--- config.mk ---
export PLATFORM = asap7
export DESIGN_NAME = lcd_cmd_driver_flat
export DESIGN_NICKNAME = d
export VERILOG_FILES = /design/src/rtl/lcd_cmd_driver_if.sv /design/src/rtl/lcd_cmd_driver.sv /design/src/flat_wrapper.sv
export SDC_FILE = /design/constraint.sdc
export NUM_CORES = 1
export LEC_CHECK = 0
export ABC_AREA = 1
export BUFFER_PORTS_ARGS = -buffer_cell BUFx2_ASAP7_75t_R
export CORE_MARGIN = 1.2
export CORE_UTILIZATION = 58
export CORNER = TC
export DETAILED_ROUTE_END_ITERATION = 8
export PLACE_DENSITY_LB_ADDON = 0.1
export SYNTH_ARGS = -nofsm -noshare
export SYNTH_HDL_FRONTEND = slang
export SYNTH_SLANG_ARGS = --single-unit
export TNS_END_PERCENT = 30
--- constraint.sdc ---
# times in ps, capacitances in fF
create_clock -name clk_i -period 395 [get_ports clk_i]
set_input_delay 79 -clock clk_i [delete_from_list [all_inputs] [get_ports clk_i]]
set_output_delay 79 -clock clk_i [all_outputs]
set_load 5 [all_outputs]
--- src/rtl/lcd_cmd_driver_if.sv ---
// Bus between the LSU io_lcd output register and the HD44780 command driver.
// The slave modport is the driver's view; master is the LSU/board side.
interface lcd_cmd_driver_if;
  logic [31:0] lcd_word_i;
  logic [7:0]  lcd_data_o;
  logic        lcd_rs_o;
  logic        lcd_rw_o;
  logic        lcd_en_o;
  logic        lcd_on_o;
  logic        busy_o;
  logic        ack_tog_o;

  modport slave (
    input  lcd_word_i,
    output lcd_data_o,
    output lcd_rs_o,
    output lcd_rw_o,
    output lcd_en_o,
    output lcd_on_o,
    output busy_o,
    output ack_tog_o
  );

  modport master (
    output lcd_word_i,
    input  lcd_data_o,
    input  lcd_rs_o,
    input  lcd_rw_o,
    input  lcd_en_o,
    input  lcd_on_o,
    input  busy_o,
    input  ack_tog_o
  );
endinterface

--- src/rtl/lcd_cmd_driver.sv ---
// Turns the level-held io_lcd word into timed HD44780 write cycles and runs the
// fixed power-up init sequence. Every cycle parameter must be >= 1.
module lcd_cmd_driver #(
  parameter int unsigned SETUP_CYC = 2,
  parameter int unsigned PULSE_CYC = 25,
  parameter int unsigned HOLD_CYC  = 2,
  parameter int unsigned EXEC_CYC  = 2000,
  parameter int unsigned CLEAR_CYC = 82000,
  parameter int unsigned INIT_CYC  = 750000
) (
  input  logic             clk_i,
  input  logic             rst_ni,
  lcd_cmd_driver_if.slave  bus
);

  typedef enum logic [2:0] {
    ST_INIT_WAIT = 3'd0,
    ST_IDLE      = 3'd1,
    ST_SETUP     = 3'd2,
    ST_PULSE     = 3'd3,
    ST_HOLD      = 3'd4,
    ST_EXEC      = 3'd5
  } state_e;

  localparam logic [19:0] SETUP_LD = 20'(SETUP_CYC - 1);
  localparam logic [19:0] PULSE_LD = 20'(PULSE_CYC - 1);
  localparam logic [19:0] HOLD_LD  = 20'(HOLD_CYC - 1);
  localparam logic [19:0] EXEC_LD  = 20'(EXEC_CYC - 1);
  localparam logic [19:0] CLEAR_LD = 20'(CLEAR_CYC - 1);
  localparam logic [19:0] INIT_LD  = 20'(INIT_CYC - 1);

  function automatic logic [7:0] init_cmd(input logic [1:0] idx);
    logic [7:0] cmd;
    case (idx)
      2'd0:    cmd = 8'h38;
      2'd1:    cmd = 8'h0C;
      2'd2:    cmd = 8'h01;
      2'd3:    cmd = 8'h06;
      default: cmd = 8'h00;
    endcase
    return cmd;
  endfunction

  // Clear and return-home need the long execution wait.
  function automatic logic is_slow_cmd(input logic rs, input logic [7:0] data);
    return (rs == 1'b0) && ((data == 8'h01) || (data == 8'h02));
  endfunction

  state_e      state_q, state_d;
  logic [19:0] cnt_q, cnt_d;
  logic [7:0]  data_q, data_d;
  logic        rs_q, rs_d;
  logic        ack_q, ack_d;
  logic        init_q, init_d;
  logic [1:0]  idx_q, idx_d;
  logic        en_q, en_d;
  logic        busy_q, busy_d;
  logic        on_q;
  logic        pend_s;
  logic        cnt_zero_s;
  logic        accept_s;
  logic        unused_word_bits;

  assign pend_s           = (bus.lcd_word_i[30] != ack_q);
  assign cnt_zero_s       = (cnt_q == 20'd0);
  assign unused_word_bits = ^bus.lcd_word_i[29:9];

  // Next-state, counter and capture logic
  always_comb begin
    state_d  = state_q;
    cnt_d    = cnt_q;
    data_d   = data_q;
    rs_d     = rs_q;
    ack_d    = ack_q;
    init_d   = init_q;
    idx_d    = idx_q;
    accept_s = 1'b0;

    case (state_q)
      ST_INIT_WAIT: begin
        if (cnt_zero_s) begin
          state_d = ST_SETUP;
          cnt_d   = SETUP_LD;
          data_d  = init_cmd(2'd0);
          rs_d    = 1'b0;
          idx_d   = 2'd0;
          init_d  = 1'b1;
        end else begin
          cnt_d = cnt_q - 20'd1;
        end
      end
      ST_IDLE: begin
        if (pend_s) begin
          accept_s = 1'b1;
        end else begin
          state_d = ST_IDLE;
        end
      end
      ST_SETUP: begin
        if (cnt_zero_s) begin
          state_d = ST_PULSE;
          cnt_d   = PULSE_LD;
        end else begin
          cnt_d = cnt_q - 20'd1;
        end
      end
      ST_PULSE: begin
        if (cnt_zero_s) begin
          state_d = ST_HOLD;
          cnt_d   = HOLD_LD;
        end else begin
          cnt_d = cnt_q - 20'd1;
        end
      end
      ST_HOLD: begin
        if (cnt_zero_s) begin
          state_d = ST_EXEC;
          cnt_d   = is_slow_cmd(rs_q, data_q) ? CLEAR_LD : EXEC_LD;
        end else begin
          cnt_d = cnt_q - 20'd1;
        end
      end
      ST_EXEC: begin
        if (!cnt_zero_s) begin
          cnt_d = cnt_q - 20'd1;
        end else if (init_q) begin
          if (idx_q == 2'd3) begin
            state_d = ST_IDLE;
            init_d  = 1'b0;
          end else begin
            state_d = ST_SETUP;
            cnt_d   = SETUP_LD;
            idx_d   = idx_q + 2'd1;
            data_d  = init_cmd(idx_q + 2'd1);
            rs_d    = 1'b0;
          end
        end else if (pend_s) begin
          // Back-to-back: the queued request takes the edge busy would fall on.
          accept_s = 1'b1;
        end else begin
          state_d = ST_IDLE;
        end
      end
      default: begin
        state_d = ST_INIT_WAIT;
        cnt_d   = INIT_LD;
        init_d  = 1'b1;
        idx_d   = 2'd0;
      end
    endcase

    if (accept_s) begin
      state_d = ST_SETUP;
      cnt_d   = SETUP_LD;
      data_d  = bus.lcd_word_i[7:0];
      rs_d    = bus.lcd_word_i[8];
      ack_d   = bus.lcd_word_i[30];
    end else begin
      ack_d = ack_q;
    end

    en_d   = (state_d == ST_PULSE);
    busy_d = (state_d != ST_IDLE);
  end

  // State, counter and registered pin drivers
  always_ff @(posedge clk_i or negedge rst_ni) begin
    if (!rst_ni) begin
      state_q <= ST_INIT_WAIT;
      cnt_q   <= INIT_LD;
      data_q  <= 8'h00;
      rs_q    <= 1'b0;
      ack_q   <= 1'b0;
      init_q  <= 1'b1;
      idx_q   <= 2'd0;
      en_q    <= 1'b0;
      busy_q  <= 1'b1;
      on_q    <= 1'b0;
    end else begin
      state_q <= state_d;
      cnt_q   <= cnt_d;
      data_q  <= data_d;
      rs_q    <= rs_d;
      ack_q   <= ack_d;
      init_q  <= init_d;
      idx_q   <= idx_d;
      en_q    <= en_d;
      busy_q  <= busy_d;
      on_q    <= bus.lcd_word_i[31];
    end
  end

  assign bus.lcd_data_o = data_q;
  assign bus.lcd_rs_o   = rs_q;
  assign bus.lcd_rw_o   = 1'b0;
  assign bus.lcd_en_o   = en_q;
  assign bus.lcd_on_o   = on_q;
  assign bus.busy_o     = busy_q;
  assign bus.ack_tog_o  = ack_q;

endmodule

--- src/flat_wrapper.sv ---
// flat-port wrapper written by rule: the top's interface ports become plain ports
module lcd_cmd_driver_flat 
#(
  parameter int unsigned SETUP_CYC = 2,
  parameter int unsigned PULSE_CYC = 25,
  parameter int unsigned HOLD_CYC  = 2,
  parameter int unsigned EXEC_CYC  = 2000,
  parameter int unsigned CLEAR_CYC = 82000,
  parameter int unsigned INIT_CYC  = 750000
)
  (clk_i, rst_ni, bus_lcd_word_i, bus_lcd_data_o, bus_lcd_rs_o, bus_lcd_rw_o, bus_lcd_en_o, bus_lcd_on_o, bus_busy_o, bus_ack_tog_o);
  lcd_cmd_driver_if bus_i ();
  input  logic clk_i;
  input  logic rst_ni;
  input wire logic [$bits(bus_i.lcd_word_i)-1:0] bus_lcd_word_i;
  output wire logic [$bits(bus_i.lcd_data_o)-1:0] bus_lcd_data_o;
  output wire logic [$bits(bus_i.lcd_rs_o)-1:0] bus_lcd_rs_o;
  output wire logic [$bits(bus_i.lcd_rw_o)-1:0] bus_lcd_rw_o;
  output wire logic [$bits(bus_i.lcd_en_o)-1:0] bus_lcd_en_o;
  output wire logic [$bits(bus_i.lcd_on_o)-1:0] bus_lcd_on_o;
  output wire logic [$bits(bus_i.busy_o)-1:0] bus_busy_o;
  output wire logic [$bits(bus_i.ack_tog_o)-1:0] bus_ack_tog_o;
  assign bus_i.lcd_word_i = bus_lcd_word_i;
  assign bus_lcd_data_o = bus_i.lcd_data_o;
  assign bus_lcd_rs_o = bus_i.lcd_rs_o;
  assign bus_lcd_rw_o = bus_i.lcd_rw_o;
  assign bus_lcd_en_o = bus_i.lcd_en_o;
  assign bus_lcd_on_o = bus_i.lcd_on_o;
  assign bus_busy_o = bus_i.busy_o;
  assign bus_ack_tog_o = bus_i.ack_tog_o;
  lcd_cmd_driver #(.SETUP_CYC(SETUP_CYC), .PULSE_CYC(PULSE_CYC), .HOLD_CYC(HOLD_CYC), .EXEC_CYC(EXEC_CYC), .CLEAR_CYC(CLEAR_CYC), .INIT_CYC(INIT_CYC)) u_core (.clk_i(clk_i), .rst_ni(rst_ni), .bus(bus_i));
endmodule
# Word-level counts from Yosys, hierarchy flattened
# Cells that the tools add are included.
# op_classes
add_sub_neg	2
n_eq_ne	25
mux	46
n_bitwise	2
n_reduce_logical	12
# op_table
cell	n
$mux W20	7
$pmux W20 S5	1
$mux W8	5
$pmux W8 S4	1
$mux W3	8
$logic_not A20 Y1	1
$sub A20 B1 Y20 const B	1
$pmux W3 S6	1
$mux W17	1
$pmux W8 S2	1
$mux W1	12
$ne A3 B1 Y1 const B	4
$mux W2	5
$reduce_and A5 Y1	2
$eq A3 B2 Y1 const B	3
$eq A8 B1 Y1 const B	1
$eq A8 B2 Y1 const B	1
$ne A2 B1 Y1 const B	4
$eq A2 B2 Y1 const B	3
$eq A3 B3 Y1 const B	2
$pmux W2 S3	1
$reduce_and A3 Y1	2
$ne A4 B3 Y1 const B	1
$ne A4 B4 Y1 const B	1
16 further kinds	18
# word_totals
ff_bits	39
input_bits	34
output_inout_bits	14
wordCells	97

# Depth between registers and ports, before layout
# Gate-level depths: netlist of the first run.
# logic_depth
depth_word	8
mapped_depth	11
mapped_depth_nobuf	10

# Worst setup path after synthesis of the first run
# OpenSTA, ideal clock, no wires.
# synth_path
kind	register -> register
from	reg u_core.cnt_q[0]
to	reg u_core.cnt_q[3]
setup_time_ps	27.3
arrival_time_ps	321.1
required_time_ps	367.7
setup_slack_ps	46.6
path_stages_with_launch	11
path_buffers	1
period_less_slack_ps	348.4
path_cell_list	DFFASRHQNx1 NAND2x2 NOR2x2 NAND2x2 NOR2x2 NAND2x2 OAI21x1 AOI21x1 BUFx2 OAI21x1 OAI21x1
# synth_via
elab_chain_len	5
elab_cells_between_ends	14
cone_classes	add/sub (1); eq/ne (3); mux (8); reduce/logical (2)
# synth_rtl
item	line	text
start: declaration	lcd_cmd_driver.sv:50	logic [19:0] cnt_q, cnt_d;
start signal: assignment	lcd_cmd_driver.sv:181	cnt_q <= cnt_d;
parallel branches: the longest is 5 deep, another holds $sub A20 B1 Y20	n/a	
# Parallel ways; which one is timed is not known.
# A chain may end at the register's enable or synchronous reset.

# Final worst setup path of the first run
# layout_path
from	reg u_core.cnt_q[1]
to	reg u_core.cnt_q[12]
# The elaborated chain is that of the path after synthesis.

==> metrics, run 1 <==
outcome completed; commonest cells in the netlist INVx1 (62), DFFASRHQNx1 (39), NAND2x1 (38), OAI21x1 (38), NOR2x1 (37); post-CTS setup repair buffer count 0; Slew Viols, Final 0; Critical Path, Cell by Cell NAND2x2 > NOR2x2 > NAND2x2 > NOR2x2 > NAND2x2 > OAI21x1 > NAND2x2 > NAND3x1 > OAI21x1; FF-to-FF path depth 9; Slew headroom 0.366; reg2reg end u_core.cnt_q[12]; critical path launch point type flop; Vias per Instance ~6; Setup crit start u_core.cnt_q[1]; Overflow after GRT 0; worst-path fanout max 11; final wirelength a little under 700 µm; Worst-Skew Late Latency 54 ps; pwr/cell area roughly 11000 nW/µm²; wire per inst 1.53 µm; Leakage around 37 nW; Tcrit/Tclk final 0.957; finished layout cell area 46.9 µm²; top-count cell post-synth INVx1; final hold violations 0; Worst-path clk slew between 30 and 40 ps; fraction of layout cells with a size suffix above 1 0.204; biggest area consumer among synthesized cells DFFASRHQNx1; Initial Utilization 0.607; Main synth FF type DFFASRHQNx1; # port buffers 25; fmax 2.65 GHz; # IOs 48; CTS H-tree lvls 2; worst-margin pin slew roughly 200 ps; hold-fix buffers at CTS 0; Fin Setup TNS 0 ps; Overall Global Routing Usage 0.0793; syn avg cell area about 0.13 µm²; Synth area leaders DFFASRHQNx1 (36%), OAI21x1 (11%), NAND2x1 (8.1%); Syn. warnings 1; # rows 30; worst path arrival time just over 400 ps; CTS tree done; Routed Antenna Nets 0; buffers and inverters on the worst path 0; largest net degree at the start of global routing 40; path type of the worst min-delay path in -> reg; worst r2r src u_core.cnt_q[1]; DRT iter0 DRCs 30; first-pass GRT wire length 1180 µm; hold depth 1; Netlist cell types 27; Fillers ~390; Yosys reg bits 39; R2R Setup Slk 17 ps; area of the core ~67 µm²; Via Count about 2.8k; chip height 10.8 µm; die area about 120 µm²; unrepaired setup endpoints after global routing no; placed cell area around 46 µm²; slowest CP cell DFFASRHQNx1; TritonRoute pass-1 iters 2; final setup fails 0; clk root buf BUFx2; post-synthesis sequential area ratio 0.361; Mapped Cells 321; kind of critical path reg -> reg; DPL Wire Length about 530 µm; end of the critical path u_core.cnt_q[12]; Die X between 10 and 15 µm; ys async rst share 1.00; CP delay by family, top simple AND/OR/NAND/NOR gates; CTS max path bufs 2; Worst path max stage delay roughly 80 ps; Final Critical Period approximately 380 ps; Remaining DRCs 0; most frequent cell on the critical path NAND2x2; fin nets 426; WP depth 9; max_cap viols 0; Antenna Cells 0; worst endpoint required time approximately 430 ps; cell area after synthesis around 40 µm²; clk sinks 39; Area Growth Syn to Fin 14.7%; final clock skew approximately 5.6 ps; post-cts sizing count 0; total CTS buffers 5; vias in the first global route approximately 2.6k; share of the synthesized area in the top cell type 0.361; GPL Wtd Cong about 0.58; CP endpoint kind flop; Peak VDD IR between 2 and 3 mV
## through the flow
stage	total power, mW	util	cells	hold slack [ps]	setup WS (ps)
after CTS	0.535	0.696	453	18.8	18.8
after global routing	0.555	0.696	453	15.6	1.32
after detailed placement	0.471	0.686	445	59.8	23.7
after floorplan	0.424	-	359	52.3	46.6
after global placement	0.468	0.686	445	59.1	26.2
final	0.533	0.696	453	19.7	17.2
## metal layers
layer	GRT usage	up-vias	wire length, µm
M4	0.0213	17	79
M2	0.185	1523	260
M5	0.0209	0	20
M6	0	0	0
M1	-	1107	-
M7	0	-	0
M3	0.158	149	332
## state kept, by name, indices dropped and copies added, names as in the netlist
| name | cells |
|---|---|
| u_core.bus.busy_o | 1 |
| u_core.bus.lcd_on_o | 1 |
| u_core.bus.lcd_en_o | 1 |
| u_core.cnt_q | 20 |
| u_core.bus.lcd_data_o | 8 |
| u_core.bus.lcd_rs_o | 1 |
| u_core.idx_q | 2 |
| u_core.state_q | 3 |
| u_core.bus.ack_tog_o | 1 |
| u_core.init_q | 1 |
## where the power goes
group / switching, mW / internal [mW] / leakage [nW] / total, mW
Sequential: 0.0354 / 0.157 / 6.87 / 0.192
Combinational: 0.166 / 0.109 / 29.0 / 0.275
Clock: 0.0370 / 0.0284 / 0.784 / 0.0653
Total: 0.238 / 0.294 / 36.7 / 0.533
## cell families after synthesis
family / count (synthesis) / share of synthesized area
flops: 39 / 0.361
simple gates: 109 / 0.261
other cells: 2 / 0.00214
compound gates: 88 / 0.241
buf+inv: 70 / 0.0838
xor+xnor: 13 / 0.0510
## placed cells by master (no fill, tap or decap), drive strengths merged, types with 6 or more instances in the layout
master and instances:
AND3 10, XOR2 11, NOR2 40, BUF 40
OA21 12, AOI21 23, AO21 11, DFFASRHQN 39
TIEHI 39, NAND3 6, OAI21 38, NAND2 43
INV 64
## worst reg2reg max path: stages, from the launching register on
cell and delay (ps):
DFFASRHQNx1 80, NAND2x2 30, NOR2x2 24, NAND2x2 31
NOR2x2 28, NAND2x2 24, OAI21x1 23, NAND2x2 31
NAND3x1 58, OAI21x1 31
## layout make-up
class                   count  area [µm²]  area share
repair buffers             32        2.43      0.0519
well taps                  60        1.75      0.0373
multi-input cells         210        22.6       0.482
flip-flops and latches     39        14.8       0.315
clock buffers               8       0.714      0.0152
tie cells                  40        1.75      0.0373
inverters                  64        2.87      0.0612
## how the worst min path moves through the flow
stage,startpoint,end,slack [ps]
final,bus_lcd_word_i[31],u_core.bus.lcd_on_o,20
after global routing,bus_lcd_word_i[31],u_core.bus.lcd_on_o,16
after CTS,bus_lcd_word_i[31],u_core.bus.lcd_on_o,19
after detailed placement,u_core.bus.lcd_rs_o,u_core.bus.lcd_rs_o,60
after global placement,u_core.bus.lcd_data_o[6],u_core.bus.lcd_data_o[6],59
after floorplan,rst_ni,u_core.bus.busy_o,52
Note: power is estimated with default switching activity, not from simulation.
==> run 2, diff against run 1 <==
--- a/config.mk
+++ b/config.mk
@@ -5,13 +5,13 @@
 export SDC_FILE = /design/constraint.sdc
 export NUM_CORES = 1
 export LEC_CHECK = 0
-export ABC_AREA = 1
 export BUFFER_PORTS_ARGS = -buffer_cell BUFx2_ASAP7_75t_R
 export CORE_MARGIN = 1.2
-export CORE_UTILIZATION = 58
+export CORE_UTILIZATION = 59
 export CORNER = TC
+export CTS_BUF_LIST = BUFx4_ASAP7_75t_R
 export DETAILED_ROUTE_END_ITERATION = 8
-export PLACE_DENSITY_LB_ADDON = 0.1
+export PLACE_DENSITY = 0.91
 export SYNTH_ARGS = -nofsm -noshare
 export SYNTH_HDL_FRONTEND = slang
 export SYNTH_SLANG_ARGS = --single-unit
==> metrics, run 2 <==
outcome completed; commonest cells in the netlist DFFASRHQNx1 (39), INVx1 (32), OA21x2 (19), AO21x1 (17), OR3x1 (17); hold-fix buffers at CTS 0 (unchanged); first-pass GRT wire length 1130 µm (-4.2%); Via Count 2740 (-2.0%); clk root buf BUFx4; Antenna Cells 0 (unchanged); max_cap viols 0 (unchanged); DRT iter0 DRCs 100 (+230%); Vias per Instance 7.04 (+14%); final clock skew 3.33 ps (-2.30 ps); Main synth FF type DFFASRHQNx1; fraction of layout cells with a size suffix above 1 0.306 (+0.103); # port buffers 25 (unchanged); CTS H-tree lvls 2 (unchanged); critical path launch point type flop; setup slack at placement 35.8 ps (+12.1 ps); Final Critical Period 363 ps (-14.5 ps); Worst-Skew Late Latency 56 ps (+2 ps); # rows 28 (-6.7%); fin nets 366 (-14%); cell area after synthesis 37.5 µm² (-8.4%); worst-margin pin slew 188 ps (-14.4 ps); post-cts sizing count 0 (unchanged); fin cells 389 (-14%); Slew headroom 0.411 (+0.0450); CP endpoint kind flop; Fin Setup TNS 0 ps (unchanged); worst path arrival time 415 ps (+4 ps); Mapped Cells 269 (-16%); fmax 2.75 GHz (+4.0%); final hold slack 22.2 ps (+2.47 ps); biggest area consumer among synthesized cells DFFASRHQNx1; Yosys reg bits 39 (unchanged); top-count cell post-synth DFFASRHQNx1; Slew Viols, Final 0 (unchanged); area of the core 59.6 µm² (-12%); Syn. warnings 1 (unchanged); DPL Wire Length 510 µm (-4.2%); Overall Global Routing Usage 0.0786 (-0.000629); total CTS buffers 5 (unchanged); worst-path fanout max 11 (unchanged); CTS tree done; final wirelength 690 µm (-0.43%); Tcrit/Tclk final 0.920 (-0.0366); wire per inst 1.77 µm (+16%); unrepaired setup endpoints after global routing no; path type of the worst min-delay path in -> reg; commonest cells after routing, fill and taps aside DFFASRHQNx1 (39), TIEHIx1 (39), INVx1 (32); Pwr Total 0.162 mW (-70%); Top reg by flops u_core.cnt_q; vias in the first global route 2454 (-6.2%); CTS max path bufs 2 (unchanged); Overflow after GRT 0 (unchanged); Routed Antenna Nets 0 (unchanged); # IOs 48 (unchanged); setup ws final 31.6 ps (+14.5 ps); pwr/cell area 3800 nW/µm² (-67%); TritonRoute pass-1 iters 4 (+2); post-CTS setup repair buffer count 0 (unchanged); die area 108 µm² (-7.8%); Leakage 39.5 nW (+7.6%); final hold violations 0 (unchanged); share of the synthesized area in the top cell type 0.395 (+0.0331); syn avg cell area 0.139 µm² (+9.3%); chip height 10.4 µm (-4.0%); Synth area leaders DFFASRHQNx1 (39%), OA21x2 (5.2%), AO21x1 (4.0%); largest net degree at the start of global routing 40 (unchanged); Netlist cell types 40 (+48%); GPL Wtd Cong 0.573 (-0.56%); post-synthesis sequential area ratio 0.395 (+0.0331); Die X 10.4 µm (-4.0%); final setup fails 0 (unchanged); worst endpoint required time 447 ps (+18 ps); Initial Utilization 0.629 (+0.0215); Remaining DRCs 0 (unchanged); Area Growth Syn to Fin 13.7%; Worst-path clk slew 23 ps (-13 ps); kind of critical path reg -> reg; placed cells 381 (-14%); Peak VDD IR 1.50 mV (-41%); clk sinks 39 (unchanged); number of flip-flops in the largest register 20 (unchanged); ys async rst share 1.00 (unchanged)
==> run 2: where the power goes <==
part,switching (mW),leakage (nW),internal (mW)
sequential,0.0000442,6.95,0.0835
combinational,0.00656,31.6,0.00220
clock,0.0373,0.887,0.0325
total,0.0439,39.5,0.118
==> run 2: layer usage <==
layer / GRT usage / vias up / wire, µm
M1: - / 1033 / -
M2: 0.184 / 1498 / 247
M3: 0.156 / 192 / 348
M4: 0.0196 / 17 / 75
M5: 0.0226 / 0 / 19
M6: 0 / 0 / 0
M7: 0 / - / 0
==> run 2: path summary, 6_finish.rpt <==
kind | startpoint | cells past startpoint | slack, ps | to
worst max-delay path | u_core.cnt_q[1] | 6 | 32 | u_core.bus.lcd_data_o[6]
worst min-delay path | bus_lcd_word_i[31] | 1 | 22 | u_core.bus.lcd_on_o
worst max register to register | u_core.cnt_q[1] | 6 | 32 | u_core.bus.lcd_data_o[6]
worst min register to register | u_core.cnt_q[7] | 1 | 55 | u_core.cnt_q[7]
max in group asynchronous | rst_ni | 1 | 257 | u_core.init_q
min in group asynchronous | rst_ni | 1 | 56 | u_core.cnt_q[9]
==> run 2: logic make-up after synthesis <==
kind of cell | count (synthesis) | share of synthesized area
XOR/XNOR | 9 | 0.0385
AO/OA/AOI/OAI | 83 | 0.255
buffers and inverters | 44 | 0.0693
other | 2 | 0.00233
flip-flops | 39 | 0.395
AND/OR/NAND/NOR | 92 | 0.240
==> run 2: cell type report <==
cell class	count	area [µm²]
tap	56	1.63
tie	40	1.75
clock inverter	1	0.0583
clock buffer	7	0.714
fill	316	17.0
sequential	39	14.8
multi-input combinational	184	20.0
timing repair buffer	29	2.17
inverter	33	1.50
==> run 2: critical path, stage by stage (launching register included) <==
cell and delay (ps):
DFFASRHQNx1 76, AND5x2 59, AND3x2 55, AND3x2 47
OA211x2 46, NOR2x2 32, AO22x2 38
==> run 2: through the flow <==
| stage | cell area [µm²] | util |
|---|---|---|
| floorplan | 39.1 | - |
| global placement | 41.8 | 0.702 |
| detailed placement | 41.8 | 0.702 |
| CTS | 42.6 | 0.715 |
| global route | 42.6 | 0.715 |
| finish | 42.6 | 0.715 |
==> run 3, diff against run 2 <==
--- a/config.mk
+++ b/config.mk
@@ -12,6 +12,7 @@
 export CTS_BUF_LIST = BUFx4_ASAP7_75t_R
 export DETAILED_ROUTE_END_ITERATION = 8
 export PLACE_DENSITY = 0.91
+export REMOVE_ABC_BUFFERS = 1
 export SYNTH_ARGS = -nofsm -noshare
 export SYNTH_HDL_FRONTEND = slang
 export SYNTH_SLANG_ARGS = --single-unit
==> constraint.sdc (replaced) <==
# times in ps, capacitances in fF
create_clock -name clk_i -period 395 [get_ports clk_i]
set_input_delay 19.75 -clock clk_i [delete_from_list [all_inputs] [get_ports clk_i]]
set_output_delay 19.75 -clock clk_i [all_outputs]
set_load 5 [all_outputs]
==> metrics, run 3 (same netlist as run 2, synthesis figures left out) <==
Vias per Instance 7.01 (-0.52%); CTS tree done; Antenna Cells 0 (unchanged); kind of critical path reg -> reg; clk sinks 39 (unchanged); fin cells 404 (+3.9%); CP endpoint kind flop; reg2reg end u_core.bus.lcd_data_o[7]; Flop pwr share 0.536 (+0.021); Slew headroom 0.393 (-0.0182); largest net degree at the start of global routing 40 (unchanged); DPL Wire Length 512 µm (+0.29%); M2 wire length 248 µm (+0.40%); total CTS buffers 5 (unchanged); CTS H-tree lvls 2 (unchanged); Worst-Skew Late Latency 56 ps (about the same); Peak VDD IR 1.21 mV (-19%); Switching Share 0.282 (+0.0115); CTS max path bufs 2 (unchanged); Final Critical Period 363 ps (-0.354 ps); Die X 10.4 µm (unchanged); DRT iter0 DRCs 77 (-23%); TritonRoute pass-1 iters 4 (unchanged); post-cts sizing count 0 (unchanged); hold depth 4 (+3); buffers and inverters on the worst path 0 (unchanged); Internal Pwr Total 0.112 mW (-5.3%); die area 108 µm² (unchanged); final wirelength 696 µm (+0.87%); # port buffers 25 (unchanged); commonest cells after routing, fill and taps aside BUFx2 (40), DFFASRHQNx1 (39), TIEHIx1 (39); unrepaired setup endpoints after global routing no; Area Growth Syn to Fin 16.5%; vias in the first global route 2563 (+4.4%); FF-to-FF path depth 6 (unchanged); routed wire length on M3 355 µm (+2.0%); R2R Setup Slk 32 ps (about the same); slowest CP cell DFFASRHQNx1; combinational power share 0.072 (+0.018); Hold Crit Endpoint u_core.bus.lcd_data_o[2]; Clk pwr share 0.392 (-0.038); Initial Utilization 0.629 (unchanged); fmax 2.75 GHz (about the same); Fillers 320 (+1.3%); Critical Path, Cell by Cell AND5x2 > AND3x2 > AND3x2 > OA211x2 > NOR2x2 > AO22x2; commonest non-fill, non-tap cell in the layout BUFx2; most frequent cell on the critical path AND3x2; worst endpoint required time 446 ps (about the same); area of the multi-input gates 20.0 µm² (unchanged); pwr/cell area 3570 nW/µm² (-6.1%); clk root buf BUFx4; fin nets 382 (+4.4%); first-pass GRT wire length 1160 µm (+2.6%); Slew Viols, Final 0 (unchanged); Pwr Total 0.156 mW (-3.8%); hold_sp bus_lcd_word_i[2]; final clock skew 3.36 ps (+0.0309 ps); number of flip-flops in the largest register 20 (unchanged); GPL Wtd Cong 0.572 (-0.10%); CP delay by family, top simple AND/OR/NAND/NOR gates; Overflow after GRT 0 (unchanged); outcome completed; chip height 10.4 µm (unchanged); worst path arrival time 414 ps (about the same); WL M4 66 µm (-12%); Reg area 14.8 µm² (unchanged); worst-path fanout max 11 (unchanged); max_cap viols 0 (unchanged); NetSw 0.0441 mW (+0.30%); Overall Global Routing Usage 0.0805 (+0.00191); critical path launch point type flop; Top reg by flops u_core.cnt_q; Worst-path clk slew 23 ps (about the same); Worst path max stage delay 76 ps (about the same); worst r2r src u_core.cnt_q[1]; Routed Antenna Nets 0 (unchanged); Leakage 40.5 nW (+2.6%); Via Count 2831 (+3.3%); # rows 28 (unchanged); Tcrit/Tclk final 0.919 (about the same); wire per inst 1.72 µm (-2.9%); final hold violations 0 (unchanged); final setup fails 0 (unchanged); Remaining DRCs 0 (unchanged); # IOs 48 (unchanged); worst-margin pin slew 194 ps (+5.84 ps); placed cells 382 (+0.26%); fraction of layout cells with a size suffix above 1 0.336 (+0.0299); area of the core 59.6 µm² (unchanged); path type of the worst min-delay path in -> reg; Fin Setup TNS 0 ps (unchanged)
==> run 3: cell count changes in the layout (fill, tap and decap cells not counted) <==
cell and delta:
BUFx2 +15, BUFx4 -2, BUFx3 +1, INVx2 +1
==> run 3: timing repair <==
item	in CTS	in global routing
hold endpoints to repair	14	2
hold buffers	13	2
setup buffers	0	0
==> run 3: tightest hold or removal path, stage by stage <==
cell and delay [ps]:
BUFx2 15, INVx1 7, OA21x2 21, OAI21x1 9
==> run 3: how the worst max path moves through the flow <==
stage / from / endpoint / cells past startpoint
floorplan: u_core.cnt_q[3] / u_core.bus.lcd_data_o[0] / 6
global placement: u_core.cnt_q[1] / u_core.bus.lcd_data_o[0] / 6
detailed placement: u_core.cnt_q[1] / u_core.bus.lcd_data_o[1] / 6
CTS: u_core.cnt_q[1] / u_core.bus.lcd_data_o[7] / 6
global route: u_core.cnt_q[1] / u_core.bus.lcd_data_o[7] / 6
finish: u_core.cnt_q[1] / u_core.bus.lcd_data_o[7] / 6
==> run 3: routing by layer <==
| layer | part of all wire | vias to the layer above | GRT usage |
|---|---|---|---|
| M2 | 0.36 | 1545 | 0.182 |
| M1 | - | 1064 | - |
| M6 | 0 | 0 | 0 |
| M5 | 0.036 | 0 | 0.0257 |
| M7 | 0 | - | 0 |
| M3 | 0.51 | 194 | 0.164 |
| M4 | 0.095 | 28 | 0.0207 |
==> run 3: metrics by stage <==
step	area, µm²	utilization	setup slack, ps	hold WS (ps)
final	43.7	0.732	32.0	0.480
after global routing	43.7	0.732	22.8	0.0270
after CTS	43.5	0.730	36.1	0.0831
after detailed placement	41.9	0.704	36.4	25.3
after global placement	41.9	0.704	40.1	25.3
after floorplan	38.0	-	59.4	-6.92
==> run 3: layout make-up <==
| cell class | instances | share of cell area |
|---|---|---|
| Sequential cell | 39 | 0.339 |
| Multi-Input combinational cell | 184 | 0.458 |
| Tap cell | 56 | 0.0374 |
| Tie cell | 40 | 0.0401 |
| Clock buffer | 5 | 0.0117 |
| Timing Repair Buffer | 45 | 0.0768 |
| Inverter | 33 | 0.0344 |
| Clock inverter | 2 | 0.00267 |
==> run 3: power groups by stage <==
stage	Clock (mW)	Combinational [mW]	Sequential, mW
final	0.0611	0.0113	0.0836
after global routing	0.0659	0.0121	0.0835
after CTS	0.0619	0.0108	0.0836
after detailed placement	0	0.00867	0.0862
after global placement	0	0.00861	0.0862
after floorplan	0	0.00375	0.0862
